$ cat config.mk
export PLATFORM = asap7
export DESIGN_NAME = fp_addsub_issue_ctrl
export DESIGN_NICKNAME = d
export VERILOG_FILES = /design/src/rtl/fp_ctrl_pkg.sv /design/src/rtl/fp_addsub_issue_ctrl_rr_arbiter.sv /design/src/rtl/fp_addsub_issue_ctrl.sv
export SDC_FILE = /design/constraint.sdc
export NUM_CORES = 1
export LEC_CHECK = 0
export BUFFER_PORTS_ARGS = -buffer_cell BUFx4_ASAP7_75t_R
export CAP_MARGIN = 20
export CORE_MARGIN = 1
export CORE_UTILIZATION = 49
export CORNER = TC
export DETAILED_ROUTE_END_ITERATION = 10
export HOLD_SLACK_MARGIN = 8.0
export PLACE_DENSITY_LB_ADDON = 0.25
export SETUP_SLACK_MARGIN = 10.0
export SYNTH_ARGS = -nofsm -noshare
export SYNTH_HDL_FRONTEND = slang
export SYNTH_SLANG_ARGS = --single-unit
$ cat constraint.sdc
# times in ps, capacitances in fF
create_clock -name clk -period 370 [get_ports clk]
set_input_delay 0 -clock clk [delete_from_list [all_inputs] [get_ports clk]]
set_output_delay 0 -clock clk [all_outputs]
set_load 2 [all_outputs]
$ cat src/rtl/fp_ctrl_pkg.sv
// Shared types and constants for the FP add/sub issue controller.
package fp_ctrl_pkg;

    // Register depth of the FP add/sub datapath (width of its clear bus).
    localparam int FADD_STAGES = 3;

    // Field capacities of a shadow-pipe entry; RD_W and $clog2(NUM_REQ) must fit.
    localparam int FP_RD_MAX  = 8;
    localparam int FP_SRC_MAX = 4;

    // One shadow-pipe stage: tracks the op occupying the matching datapath register.
    typedef struct packed {
        logic                  vld;
        logic [FP_RD_MAX-1:0]  rd;
        logic                  fp_wb;
        logic [FP_SRC_MAX-1:0] src;
    } fp_inflight_t;

endpackage

$ cat src/rtl/fp_addsub_issue_ctrl_rr_arbiter.sv
// Round-robin arbiter: first requester at or after the pointer wins; pointer
// moves past the winner only when a grant is actually issued.
module rr_arbiter
    import fp_ctrl_pkg::*;
#(
    parameter int NUM_REQ = 2,
    parameter int IDX_W   = $clog2(NUM_REQ)
) (
    input  logic               clk,
    input  logic               rst,
    input  logic [NUM_REQ-1:0] i_req,
    input  logic               i_en,
    output logic [NUM_REQ-1:0] o_gnt,
    output logic [IDX_W-1:0]   o_idx,
    output logic               o_any
);

    logic [IDX_W-1:0] r_ptr;
    logic [IDX_W-1:0] w_idx;
    logic [IDX_W-1:0] w_cand;
    logic             w_found;

    // Rotating priority search starting at the pointer.
    always_comb begin
        w_idx   = '0;
        w_cand  = '0;
        w_found = 1'b0;
        for (int k = 0; k < NUM_REQ; k++) begin
            w_cand = IDX_W'((int'(r_ptr) + k) % NUM_REQ);
            if (!w_found && i_req[w_cand]) begin
                w_found = 1'b1;
                w_idx   = w_cand;
            end
        end
    end

    // One-hot grant, suppressed entirely when issue is blocked.
    always_comb begin
        o_gnt = '0;
        if (i_en && w_found) o_gnt[w_idx] = 1'b1;
    end

    assign o_idx = w_idx;
    assign o_any = i_en & w_found;

    // Pointer advances to the slot after the winner on every grant.
    always_ff @(posedge clk or negedge rst) begin
        if (!rst)
            r_ptr <= '0;
        else if (i_en && w_found)
            r_ptr <= (w_idx == IDX_W'(NUM_REQ - 1)) ? '0 : w_idx + IDX_W'(1);
    end

endmodule

$ cat src/rtl/fp_addsub_issue_ctrl.sv
// Issue/stall/flush sequencer sharing the pipelined FP add/sub unit between
// requesters. A shadow pipe mirrors the datapath registers so the result tag
// and hazard info line up with the unit's sum output.
module fp_addsub_issue_ctrl
    import fp_ctrl_pkg::*;
#(
    parameter int NUM_REQ = 2,
    parameter int STAGES  = FADD_STAGES,
    parameter int RD_W    = 5,
    parameter int CNT_W   = 16,
    parameter int IDX_W   = $clog2(NUM_REQ)
) (
    input  logic                           clk,
    input  logic                           rst,
    input  logic [NUM_REQ-1:0]             req_valid,
    input  logic [NUM_REQ-1:0][RD_W-1:0]   req_rd,
    input  logic [NUM_REQ-1:0]             req_fp_wb,
    output logic [NUM_REQ-1:0]             req_ready,
    output logic [IDX_W-1:0]               unit_sel,
    output logic                           unit_p_start,
    output logic                           unit_en,
    output logic [STAGES-1:0]              unit_clear,
    input  logic                           flush,
    output logic                           res_valid,
    input  logic                           res_ready,
    output logic [RD_W-1:0]                res_rd,
    output logic                           res_fp_wb,
    output logic [IDX_W-1:0]               res_src,
    output logic [STAGES-1:0][RD_W-1:0]    inflight_rd,
    output logic [STAGES-1:0]              inflight_vld,
    output logic                           busy,
    output logic [CNT_W-1:0]               issue_cnt,
    output logic [CNT_W-1:0]               flush_cnt
);

    localparam int PC_W = $clog2(STAGES + 1);

    fp_inflight_t       r_pipe [STAGES];
    logic [IDX_W-1:0]   r_sel;
    logic [CNT_W-1:0]   r_issue_cnt;
    logic [CNT_W-1:0]   r_flush_cnt;

    logic               w_en;
    logic               w_issue;
    logic [IDX_W-1:0]   w_idx;
    logic [PC_W-1:0]    w_pop;
    logic [CNT_W:0]     w_fsum;

    // The whole unit advances only if the tail slot is empty or being drained.
    assign w_en = ~r_pipe[STAGES-1].vld | res_ready;

    rr_arbiter #(.NUM_REQ(NUM_REQ), .IDX_W(IDX_W)) u_arb (
        .clk   (clk),
        .rst   (rst),
        .i_req (req_valid),
        .i_en  (w_en & ~flush),
        .o_gnt (req_ready),
        .o_idx (w_idx),
        .o_any (w_issue)
    );

    assign unit_en      = w_en;
    assign unit_clear   = {STAGES{flush}};
    assign unit_p_start = w_issue;
    assign unit_sel     = r_sel;
    assign res_valid    = r_pipe[STAGES-1].vld;
    assign res_rd       = RD_W'(r_pipe[STAGES-1].rd);
    assign res_fp_wb    = r_pipe[STAGES-1].fp_wb;
    assign res_src      = IDX_W'(r_pipe[STAGES-1].src);
    assign busy         = |inflight_vld;
    assign issue_cnt    = r_issue_cnt;
    assign flush_cnt    = r_flush_cnt;

    // Per-stage hazard view; invalid stages report rd 0.
    always_comb begin
        inflight_vld = '0;
        inflight_rd  = '0;
        for (int k = 0; k < STAGES; k++) begin
            inflight_vld[k] = r_pipe[k].vld;
            inflight_rd[k]  = r_pipe[k].vld ? RD_W'(r_pipe[k].rd) : '0;
        end
    end

    // Number of live ops a flush would discard.
    always_comb begin
        w_pop = '0;
        for (int k = 0; k < STAGES; k++) w_pop = w_pop + PC_W'(r_pipe[k].vld);
    end

    assign w_fsum = {1'b0, r_flush_cnt} + (CNT_W + 1)'(w_pop);

    // Shadow pipe: flush wipes it even while stalled; otherwise shift on enable.
    always_ff @(posedge clk or negedge rst) begin
        if (!rst) begin
            for (int k = 0; k < STAGES; k++) r_pipe[k] <= '0;
        end else if (flush) begin
            for (int k = 0; k < STAGES; k++) r_pipe[k] <= '0;
        end else if (w_en) begin
            r_pipe[0].vld   <= w_issue;
            r_pipe[0].rd    <= w_issue ? FP_RD_MAX'(req_rd[w_idx]) : '0;
            r_pipe[0].fp_wb <= w_issue ? req_fp_wb[w_idx] : 1'b0;
            r_pipe[0].src   <= w_issue ? FP_SRC_MAX'(w_idx) : '0;
            for (int k = 1; k < STAGES; k++) r_pipe[k] <= r_pipe[k-1];
        end
    end

    // Operand-mux select follows the latest grant and holds otherwise.
    always_ff @(posedge clk or negedge rst) begin
        if (!rst)         r_sel <= '0;
        else if (w_issue) r_sel <= w_idx;
    end

    // Saturating issue and flush statistics.
    always_ff @(posedge clk or negedge rst) begin
        if (!rst) begin
            r_issue_cnt <= '0;
            r_flush_cnt <= '0;
        end else begin
            if (w_issue && r_issue_cnt != '1) r_issue_cnt <= r_issue_cnt + CNT_W'(1);
            if (flush) r_flush_cnt <= w_fsum[CNT_W] ? '1 : w_fsum[CNT_W-1:0];
        end
    end

endmodule

==> results of run 1 <==
power by group:
part,leakage (uW),internal (uW),switching (uW)
logic,0.0380,135,110
registers,0.00980,195,39.9
clock network,0.00189,65.9,70.4
cell usage after synthesis (3+ instances only):
master,n
AND2x2,12
INVx1,58
OR3x1,20
BUFx2,19
XNOR2x2,4
AO21x1,14
AO221x1,3
OR5x1,4
OR4x1,8
OA211x2,16
AO32x1,4
OAI21x1,8
OA21x2,11
AOI21x1,7
NAND2x1,24
OR2x2,10
XNOR2x1,6
NOR2x1,27
DFFASRHQNx1,58
repair_timing:
| action | in CTS | in global routing |
|---|---|---|
| endpoints found under the setup margin | 7 | 7 |
| pin swaps | 1 | 2 |
| setup buffers | 2 | 1 |
| cloned | 0 | 0 |
| hold endpoints to repair | 68 | 6 |
| hold buffers | 29 | 1 |
path summary, 6_finish.rpt:
kind | cells past startpoint | slack, ps | to
worst max-delay path | 9 | 15 | flush_cnt[11]
worst min-delay path | 5 | 10 | inflight_vld[0]
worst max register to register | 9 | 15 | flush_cnt[11]
worst min register to register | 1 | 60 | flush_cnt[15]
max in group asynchronous | 6 | 307 | issue_cnt[15]
min in group asynchronous | 6 | 22 | flush_cnt[9]
cell usage in the layout (no fill, tap or decap), drive strengths merged:
| cell type | synthesis | layout |
|---|---|---|
| AND2 | 12 | 12 |
| AND3 | 2 | 2 |
| AO21 | 14 | 14 |
| AO221 | 3 | 3 |
| AO32 | 4 | 4 |
| AOI21 | 7 | 7 |
| BUF | 22 | 139 |
| DFFASRHQN | 58 | 58 |
| FA | 2 | 2 |
| INV | 59 | 62 |
| NAND2 | 24 | 24 |
| NOR2 | 28 | 28 |
| OA21 | 11 | 11 |
| OA211 | 16 | 16 |
| OAI21 | 8 | 8 |
| OR2 | 10 | 10 |
| OR3 | 21 | 21 |
| OR4 | 8 | 8 |
| OR5 | 4 | 4 |
| TIEHI | 1 | 58 |
| XNOR2 | 10 | 10 |
per-layer routing:
metal / global-route usage [%] / vias up / routed length [um]
M2: 18.1 / 1866 / 320
M7: 0 / - / 0
M6: 0 / 0 / 0
M4: 2.81 / 49 / 93
M5: 3.24 / 0 / 35
M1: - / 1308 / -
M3: 17.4 / 205 / 442
critical path: cells and delay by family, from the launching register on:
| family | cells | cell delay (ps) |
|---|---|---|
| AOI/OAI and AO/OA | 1 | 35 |
| DFF | 1 | 74 |
| and+or+nand+nor | 5 | 145 |
| buffers and inverters | 1 | 27 |
| adders and majority gates | 2 | 67 |
registers in the layout, indices dropped and copies added (netlist names):
name,flops
res_fp_wb,1
unit_sel,1
res_rd,5
issue_cnt,16
u_arb.r_ptr,1
r_pipe,14
flush_cnt,16
res_valid,1
res_src,1
inflight_vld,2
per-stage QoR:
step                power, uW  TNS, ps  util [%]  hold slack, ps
floorplan                 387    -9.23         -           -21.2
global placement          470        0      63.5            33.1
detailed placement        472        0      63.5            33.2
CTS                       618        0      67.9            9.68
global route              640        0      68.2            8.38
finish                    617        0      68.2            10.2
logic make-up (layout without fill, tap and decap cells):
kind of cell             count (synthesis)  count (layout)  share of synthesized area, %
AND/OR/NAND/NOR                        109             109                          21.8
buffers and inverters                   81             201                          9.59
AO/OA/AOI/OAI                           63              63                          15.2
flip-flops                              58              58                          48.7
XOR/XNOR                                10              10                          3.74
adder cells (fa/ha/maj)                  2               2                         0.904
other                                    1              58                        0.0968
layout make-up:
type                       count  area share, %
clock inverter                 3          0.379
clock buffer                  13           2.25
sequential                    58           35.7
multi-input combinational    184           30.6
tie                           58           4.12
inverter                      59           4.28
tap                           70           3.31
timing repair buffer         126           19.3
==> flow_metrics.tcl, run 1 <==
set metrics [dict create \
    netlist_area_sq_um 45.2 \
    fp.dieArea_sq_um 135 \
    fillCellCount 514 \
    gp_congestion 0.545 \
    max_slew_margin_pct 60.5 \
    yosysWarnings 1 \
    place_ws_ps 8.60 \
    cts_buffer_depth 2 \
    ant_nets 0 \
    syn_area_per_cell_sq_um 0.139 \
    num_io_pins 85 \
    num_vias 3428 \
    clkTransAtPathRegs_ps 32 \
    cts_tree "built" \
    fin_ws_ps 14.9 \
    p_per_area_nw_per_um2 10000 \
    dp_hpwl_um 659 \
    overflow 0 \
    core_area_sq_um 90.3 \
    min_period_ps 355 \
    worstSetupStartpointType "register" \
    crit_chain "FAx1 -> BUFx3 -> NAND2x2 -> FAx1 -> NAND2x1 -> OR4x1 -> OR3x1 -> OR2x2 -> OA211x2" \
    hold_start "res_ready" \
    syn_inst 324 \
    cp_slowest_stage_delay_ps 74 \
    grt_first_pass_wirelength_mm 1.50 \
    regArea_sq_um 22.0 \
    maxCapViolCount 0 \
    synth.distinct_cells 27 \
    wl_um 892 \
    drt-initial-drc-count 82 \
    clk_latency_ps 62 \
    synth.top_cell.area_share_pct 48.7 \
    hp-class "in2reg" \
    path_class "reg2reg" \
    async_flop_share_pct 100 \
    synth-seq-cells 58 \
    placementRows 35 \
    grt_usage_pct 8.46 \
    cts_made_buffers 9 \
    grt_pass1_vias 3259 \
    vias_per_cell 6.00 \
    r2r-start "flush_cnt[0]" \
    startpoint "flush_cnt[0]" \
    slew_violations 0 \
    crit_path_end_kind "register" \
    setup_viol 0 \
    cts_sinks 58 \
    htree_num_levels 3 \
    die_width_um 11.6 \
    path_max_fanout 4 \
    yosysSeqAreaShare_pct 48.7 \
    fmax_mhz 2820 \
    leakagePower_uw 0.0497 \
    nNetsFinal 516 \
    dpl-instance-area_sq_um 57.4 \
    synth_top_area_cell "DFFASRHQNx1" \
    grt_max_degree 59 \
    place_inst 522 \
    finClkSkew_ps 5.54 \
    wire_per_inst_um 1.56 \
    rsz0062_at_grt "true" \
    instances_no_fill 571 \
    fp.dieH_um 11.6 \
    hold_viol 0 \
    drc 0 \
    cts_root_buf "BUFx2" \
    dr.pass1.iters 4 \
    design_area_sq_um 61.6 \
    critPathArrivalTime_ps 412 \
    layout-drive-gt1-share_pct 39.9 \
    io_buffers 84 \
    crit_slowest_cell "DFFASRHQNx1" \
    initial_core_util_pct 50.0 \
    ys_top_cells_by_area "DFFASRHQNx1, INVx1, NOR2x1" \
    status "finished clean" \
    post-route-period-util_pct 96.0 \
    diodes 0 \
    crit_required_ps 426 \
    worst_slew_pin_slew_ps 127 \
    synth_flop_cell "DFFASRHQNx1" \
    crit_top_cell "FAx1" \
    irDropWorstVdd_mv 4.03 \
    area_growth_pct 36.4 \
    multi_input_area_sq_um 18.9 \
]
Power figures use the tool's default switching activity.
==> run 2: changes to the inputs <==
- CORE_ASPECT_RATIO: default -> 0.9
- CTS_BUF_LIST: default -> BUFx16f_ASAP7_75t_R
==> run 2 against run 1 <==
Net effect:
- non-clock buffer count fell by 19
- combinational power shrank 2%
- final area is essentially flat
- clock power grew 88%
- setup slack lost 7.6 ps
- register-to-register slack lost 8 ps
- largest cell class unchanged
==> flow_metrics.tcl, run 2 (same netlist as run 1, synthesis figures left out) <==
set metrics [dict create \
    r2r-start "inflight_vld[0]" \
    final_common_cell "BUFx4" \
    ant_nets 0 \
    min_period_ps 363 \
    dp_hpwl_um 669 \
    drt-initial-drc-count 92 \
    netSwitchingFraction_pct 32.0 \
    crit_path_end_kind "register" \
    rr_worst_depth 8 \
    hp-class "in2reg" \
    gp_congestion 0.542 \
    initial_core_util_pct 50.5 \
    cts_buffer_depth 2 \
    area_growth_pct 36.2 \
    grt_usage_pct 8.40 \
    clkPwrFrac_pct 34.7 \
    clkTransAtPathRegs_ps 9 \
    drc 0 \
    overflow 0 \
    max_slew_margin_pct 15.5 \
    combPwrFrac_pct 32.8 \
    fin_util_pct 68.8 \
    reg2reg_setup_slack_ps 7 \
    die_width_um 12.1 \
    instances_no_fill 547 \
    critPathArrivalTime_ps 400 \
    highest_layer "M5" \
    p_int_uw 500 \
    fin_ws_ps 7.35 \
    p_per_area_nw_per_um2 11900 \
    setup_viol 0 \
    wire_per_inst_um 1.65 \
    cts_resized 0 \
    htree_num_levels 3 \
    io_buffers 84 \
    fp.dieArea_sq_um 135 \
    startpoint "inflight_vld[0]" \
    worstSetupStartpointType "register" \
    dr.pass1.iters 3 \
    grt_first_pass_wirelength_mm 1.46 \
    diodes 0 \
    place_ws_ps -2.60 \
    cts_sinks 58 \
    num_io_pins 85 \
    leakagePower_uw 0.0512 \
    path_max_fanout 6 \
    wl_m3_um 439 \
    worst_slew_pin_slew_ps 270 \
    core_area_sq_um 89.5 \
    wl_m2_um 313 \
    cts_root_buf "BUFx16f" \
    grt_pass1_vias 3232 \
    cts_tree "built" \
    nNetsFinal 497 \
    hold_viol 0 \
    m4WireLength_um 105 \
    crit_required_ps 407 \
    layout-drive-gt1-share_pct 36.6 \
    rsz0062_at_grt "true" \
    maxCapViolCount 0 \
    slew_violations 0 \
    final_cell_mix "BUFx4, INVx1, DFFASRHQNx1, TIEHIx1, NOR2x1" \
    r2r-end "flush_cnt[11]" \
    finClkSkew_ps 3.35 \
    fmax_mhz 2760 \
    grt_max_degree 59 \
    place_inst 517 \
    status "finished clean" \
    fp.dieH_um 11.1 \
    num_vias 3331 \
    p_sw_uw 235 \
    wl_um 902 \
    irDropWorstVdd_mv 4.71 \
    cts_made_buffers 9 \
    setup.worst_path.end "flush_cnt[11]" \
    seqPwrFrac_pct 32.5 \
    placementRows 33 \
    post-route-period-util_pct 98.0 \
    clk_latency_ps 46 \
    path_class "reg2reg" \
    vias_per_cell 6.09 \
    fillCellCount 480 \
]
-- run 2: cell count changes in the layout (fill, tap and decap cells not counted) --
cell,delta
BUFx16f,+9
INVx1,+3
INVx2,+2
BUFx10,-1
NAND2x2,-1
BUFx3,+1
NAND2x1,+1
INVx3,-1
BUFx2,-28
BUFx8,-4
INVx4,-1
-- run 2: worst min-delay path by stage --
| stage | from | end | slack [ps] | depth (start not counted) |
|---|---|---|---|---|
| floorplan | rst | flush_cnt[0] | -21 | 0 |
| global placement | rst | issue_cnt[10] | 32 | 1 |
| detailed placement | rst | issue_cnt[10] | 31 | 1 |
| CTS | flush | u_arb.r_ptr | 10 | 3 |
| global route | flush | u_arb.r_ptr | 10 | 3 |
| finish | flush | u_arb.r_ptr | 9 | 3 |
-- run 2: routing by layer --
| layer | vias to the layer above | track usage, % |
|---|---|---|
| M6 | 0 | 0 |
| M4 | 51 | 3.75 |
| M5 | 0 | 3.34 |
| M1 | 1269 | - |
| M3 | 228 | 16.3 |
| M2 | 1783 | 18.0 |
| M7 | - | 0 |
-- run 2: repair_timing --
action                                 4_1_cts  5_1_grt
hold buffers                                10        0
gates cloned                                 0        0
pin swaps                                    2        4
setup buffers                                2        3
endpoints found under the hold margin       64        0
setup endpoints to repair                    6       10
-- run 2: power groups by stage --
stage	Sequential, uW	Clock [uW]	Combinational (uW)
after global routing	242	264	253
final	239	255	241
after detailed placement	240	0	232
after floorplan	235	0	152
after global placement	239	0	229
after CTS	238	256	237
-- run 2: area by class of cell --
class	instances	area, sq um	share of cell area, %
Sequential cell	58	22.0	35.7
Inverter	59	2.62	4.26
Timing Repair Buffer	107	10.4	17.0
Multi-Input combinational cell	184	18.8	30.6
Tie cell	58	2.54	4.12
Clock buffer	9	2.89	4.69
Clock inverter	6	0.335	0.545
Tap cell	66	1.92	3.13
-- run 2: stage by stage --
step	total power [uW]	hold WS [ps]	setup TNS (ps)	cell area, sq um
final	735	9.24	0	61.5
after global routing	759	9.58	-4.31	61.5
after CTS	732	9.60	0	61.3
after detailed placement	472	31.4	-4.40	57.2
after global placement	468	31.7	0	57.2
after floorplan	387	-21.2	-9.23	47.7
-- run 2: critical path: stages (launching register included) --
cell and delay (ps):
DFFASRHQNx1 69, FAx1 63, NAND2x1 19, FAx1 27, NAND2x1 16, OR4x1 53, OR3x1 43, OR2x2 28
OA211x2 35
==> run 3: changes to the inputs <==
- ABC_AREA: default -> 1
- CORE_UTILIZATION: 49 -> 50
==> run 3 against run 2 <==
Net effect:
- first-iteration DRC count fell by 45%
- total power fell by 13%
- global-route usage fell by 0.063 points
- clock power rose by 5%
- utilization rose by 1.4 points
- routed wire length fell by 1.9%
- critical endpoint unchanged
==> flow_metrics.tcl, run 3 <==
set metrics [dict create \
    status "finished clean" \
    final_cell_mix "BUFx4, INVx1, DFFASRHQNx1, TIEHIx1, NOR2x1" \
    finClkSkew_ps 3.86 \
    critPathArrivalTime_ps 372 \
    drc 0 \
    grt_usage_pct 8.34 \
    clkTransAtPathRegs_ps 10 \
    io_buffers 84 \
    hp-class "in2reg" \
    multi_input_area_sq_um 19.6 \
    ys_top_cells_by_area "DFFASRHQNx1, INVx1, NOR2x1" \
    clk_latency_ps 47 \
    path_class "reg2reg" \
    yosysWarnings 1 \
    place_ws_ps 20.4 \
    setup_viol 0 \
    gp_congestion 0.544 \
    layout-drive-gt1-share_pct 34.8 \
    yosysSeqAreaShare_pct 47.3 \
    htree_num_levels 3 \
    dr.pass1.iters 3 \
    fp.dieArea_sq_um 136 \
    num_vias 3317 \
    netlist_area_sq_um 46.5 \
    crit_required_ps 393 \
    path_max_fanout 4 \
    dp_hpwl_um 662 \
    syn_inst 333 \
    overflow 0 \
    area_growth_pct 35.8 \
    cts_root_buf "BUFx16f" \
    slew_violations 0 \
    fmax_mhz 2860 \
    wire_per_inst_um 1.59 \
    rsz0062_at_grt "false" \
    maxCapViolCount 0 \
    nNetsFinal 507 \
    regArea_sq_um 22.0 \
    fp.dieH_um 11.1 \
    startpoint "res_valid" \
    worst_slew_pin_slew_ps 256 \
    hold_viol 0 \
    r2r-start "res_valid" \
    synth_flop_cell "DFFASRHQNx1" \
    p_per_area_nw_per_um2 10100 \
    async_flop_share_pct 100 \
    min_period_ps 349 \
    drt-initial-drc-count 51 \
    syn_area_per_cell_sq_um 0.140 \
    grt_pass1_vias 3198 \
    setup_tns_ps 0 \
    num_io_pins 85 \
    ant_nets 0 \
    cts_sinks 58 \
    irDropWorstVdd_mv 4.15 \
    cts_tree "built" \
    max_slew_margin_pct 20.1 \
    post-route-period-util_pct 94.4 \
    synth.top_cell.area_share_pct 47.3 \
    leakagePower_uw 0.0533 \
    grt_max_degree 59 \
    fin_ws_ps 20.6 \
    initial_core_util_pct 51.7 \
    synth.distinct_cells 31 \
    cts_buffer_depth 2 \
    synthTopCellsByCount "INVx1, DFFASRHQNx1, NOR2x1" \
    synth_top_area_cell "DFFASRHQNx1" \
    diodes 0 \
    synth-seq-cells 58 \
    vias_per_cell 5.94 \
    grt_first_pass_wirelength_mm 1.46 \
    die_width_um 12.2 \
    crit_path_end_kind "register" \
    cts_made_buffers 9 \
    hold_start "flush" \
    placementRows 33 \
    yosysMostFrequentCell "INVx1" \
    worstSetupStartpointType "register" \
    core_area_sq_um 90.0 \
    final_common_cell "BUFx4" \
    wl_um 885 \
    fillCellCount 484 \
]
==> run 3: final cells by class <==
class | instances | share of cell area [%]
multi-input combinational | 181 | 31.0
timing repair buffer | 106 | 16.4
clock buffer | 9 | 4.57
inverter | 73 | 5.22
sequential | 58 | 34.8
clock inverter | 7 | 0.878
tap | 66 | 3.05
tie | 58 | 4.02
==> run 3: routing by layer <==
metal  global-route usage (%)  vias to the layer above  routed length, um  part of all wire [%]
M5                       3.24                        0                 38                   4.3
M4                       2.73                       52                 78                   8.8
M3                       16.8                      187                438                    49
M7                          0                        -                  0                     0
M1                          -                     1287                  -                     -
M6                          0                        0                  0                     0
M2                       18.1                     1791                329                    37
==> run 3: final timing paths <==
kind	end	slack, ps	cells past startpoint
setup / recovery	flush_cnt[11]	21	9
hold / removal	flush_cnt[14]	17	4
setup reg to reg	flush_cnt[11]	21	9
hold reg to reg	res_src	68	2
max in group asynchronous	res_rd[1]	274	3
min in group asynchronous	unit_sel	40	3
==> run 3: metrics by stage <==
step                utilization [%]  instances  total power (uW)  hold slack (ps)  instance area, sq um
global route                   70.2        558               656             17.4                  63.1
finish                         70.2        558               637             16.9                  63.1
CTS                            70.1        557               637             16.1                  63.0
floorplan                         -        390               306            -21.2                  49.0
detailed placement             65.2        528               366             30.4                  58.6
global placement               65.2        528               364             31.6                  58.6
==> run 3: power breakdown <==
group | internal, uW | total (uW) | switching (uW)
Combinational | 91.8 | 184 | 91.9
Sequential | 166 | 184 | 18.5
Clock | 174 | 268 | 94.2
==> run 3: cells by family (layout without fill, tap and decap cells) <==
group | Yosys count | after routing | share of synthesized area [%]
other | 1 | 58 | 0.0941
XOR/XNOR | 10 | 10 | 3.45
flip-flops | 58 | 58 | 47.3
AND/OR/NAND/NOR | 91 | 91 | 18.9
AO/OA/AOI/OAI | 78 | 78 | 18.9
adder cells (fa/ha/maj) | 2 | 2 | 0.878
buffers and inverters | 93 | 195 | 10.5
==> run 3: timing repair <==
action,CTS,global route
resized for setup,0,1
hold endpoints to repair,65,0
setup buffers,0,1
hold buffers,13,0
endpoints found under the setup margin,0,7
==> run 3: worst max-delay path, cell delays in order, from the launching register on <==
cell and delay, ps:
DFFASRHQNx1 67, FAx1 46, BUFx3 26, NAND2x1 13, FAx1 31, AND4x1 47
AND3x1 40, AND2x2 31, AOI21x1 13, OAI21x1 11
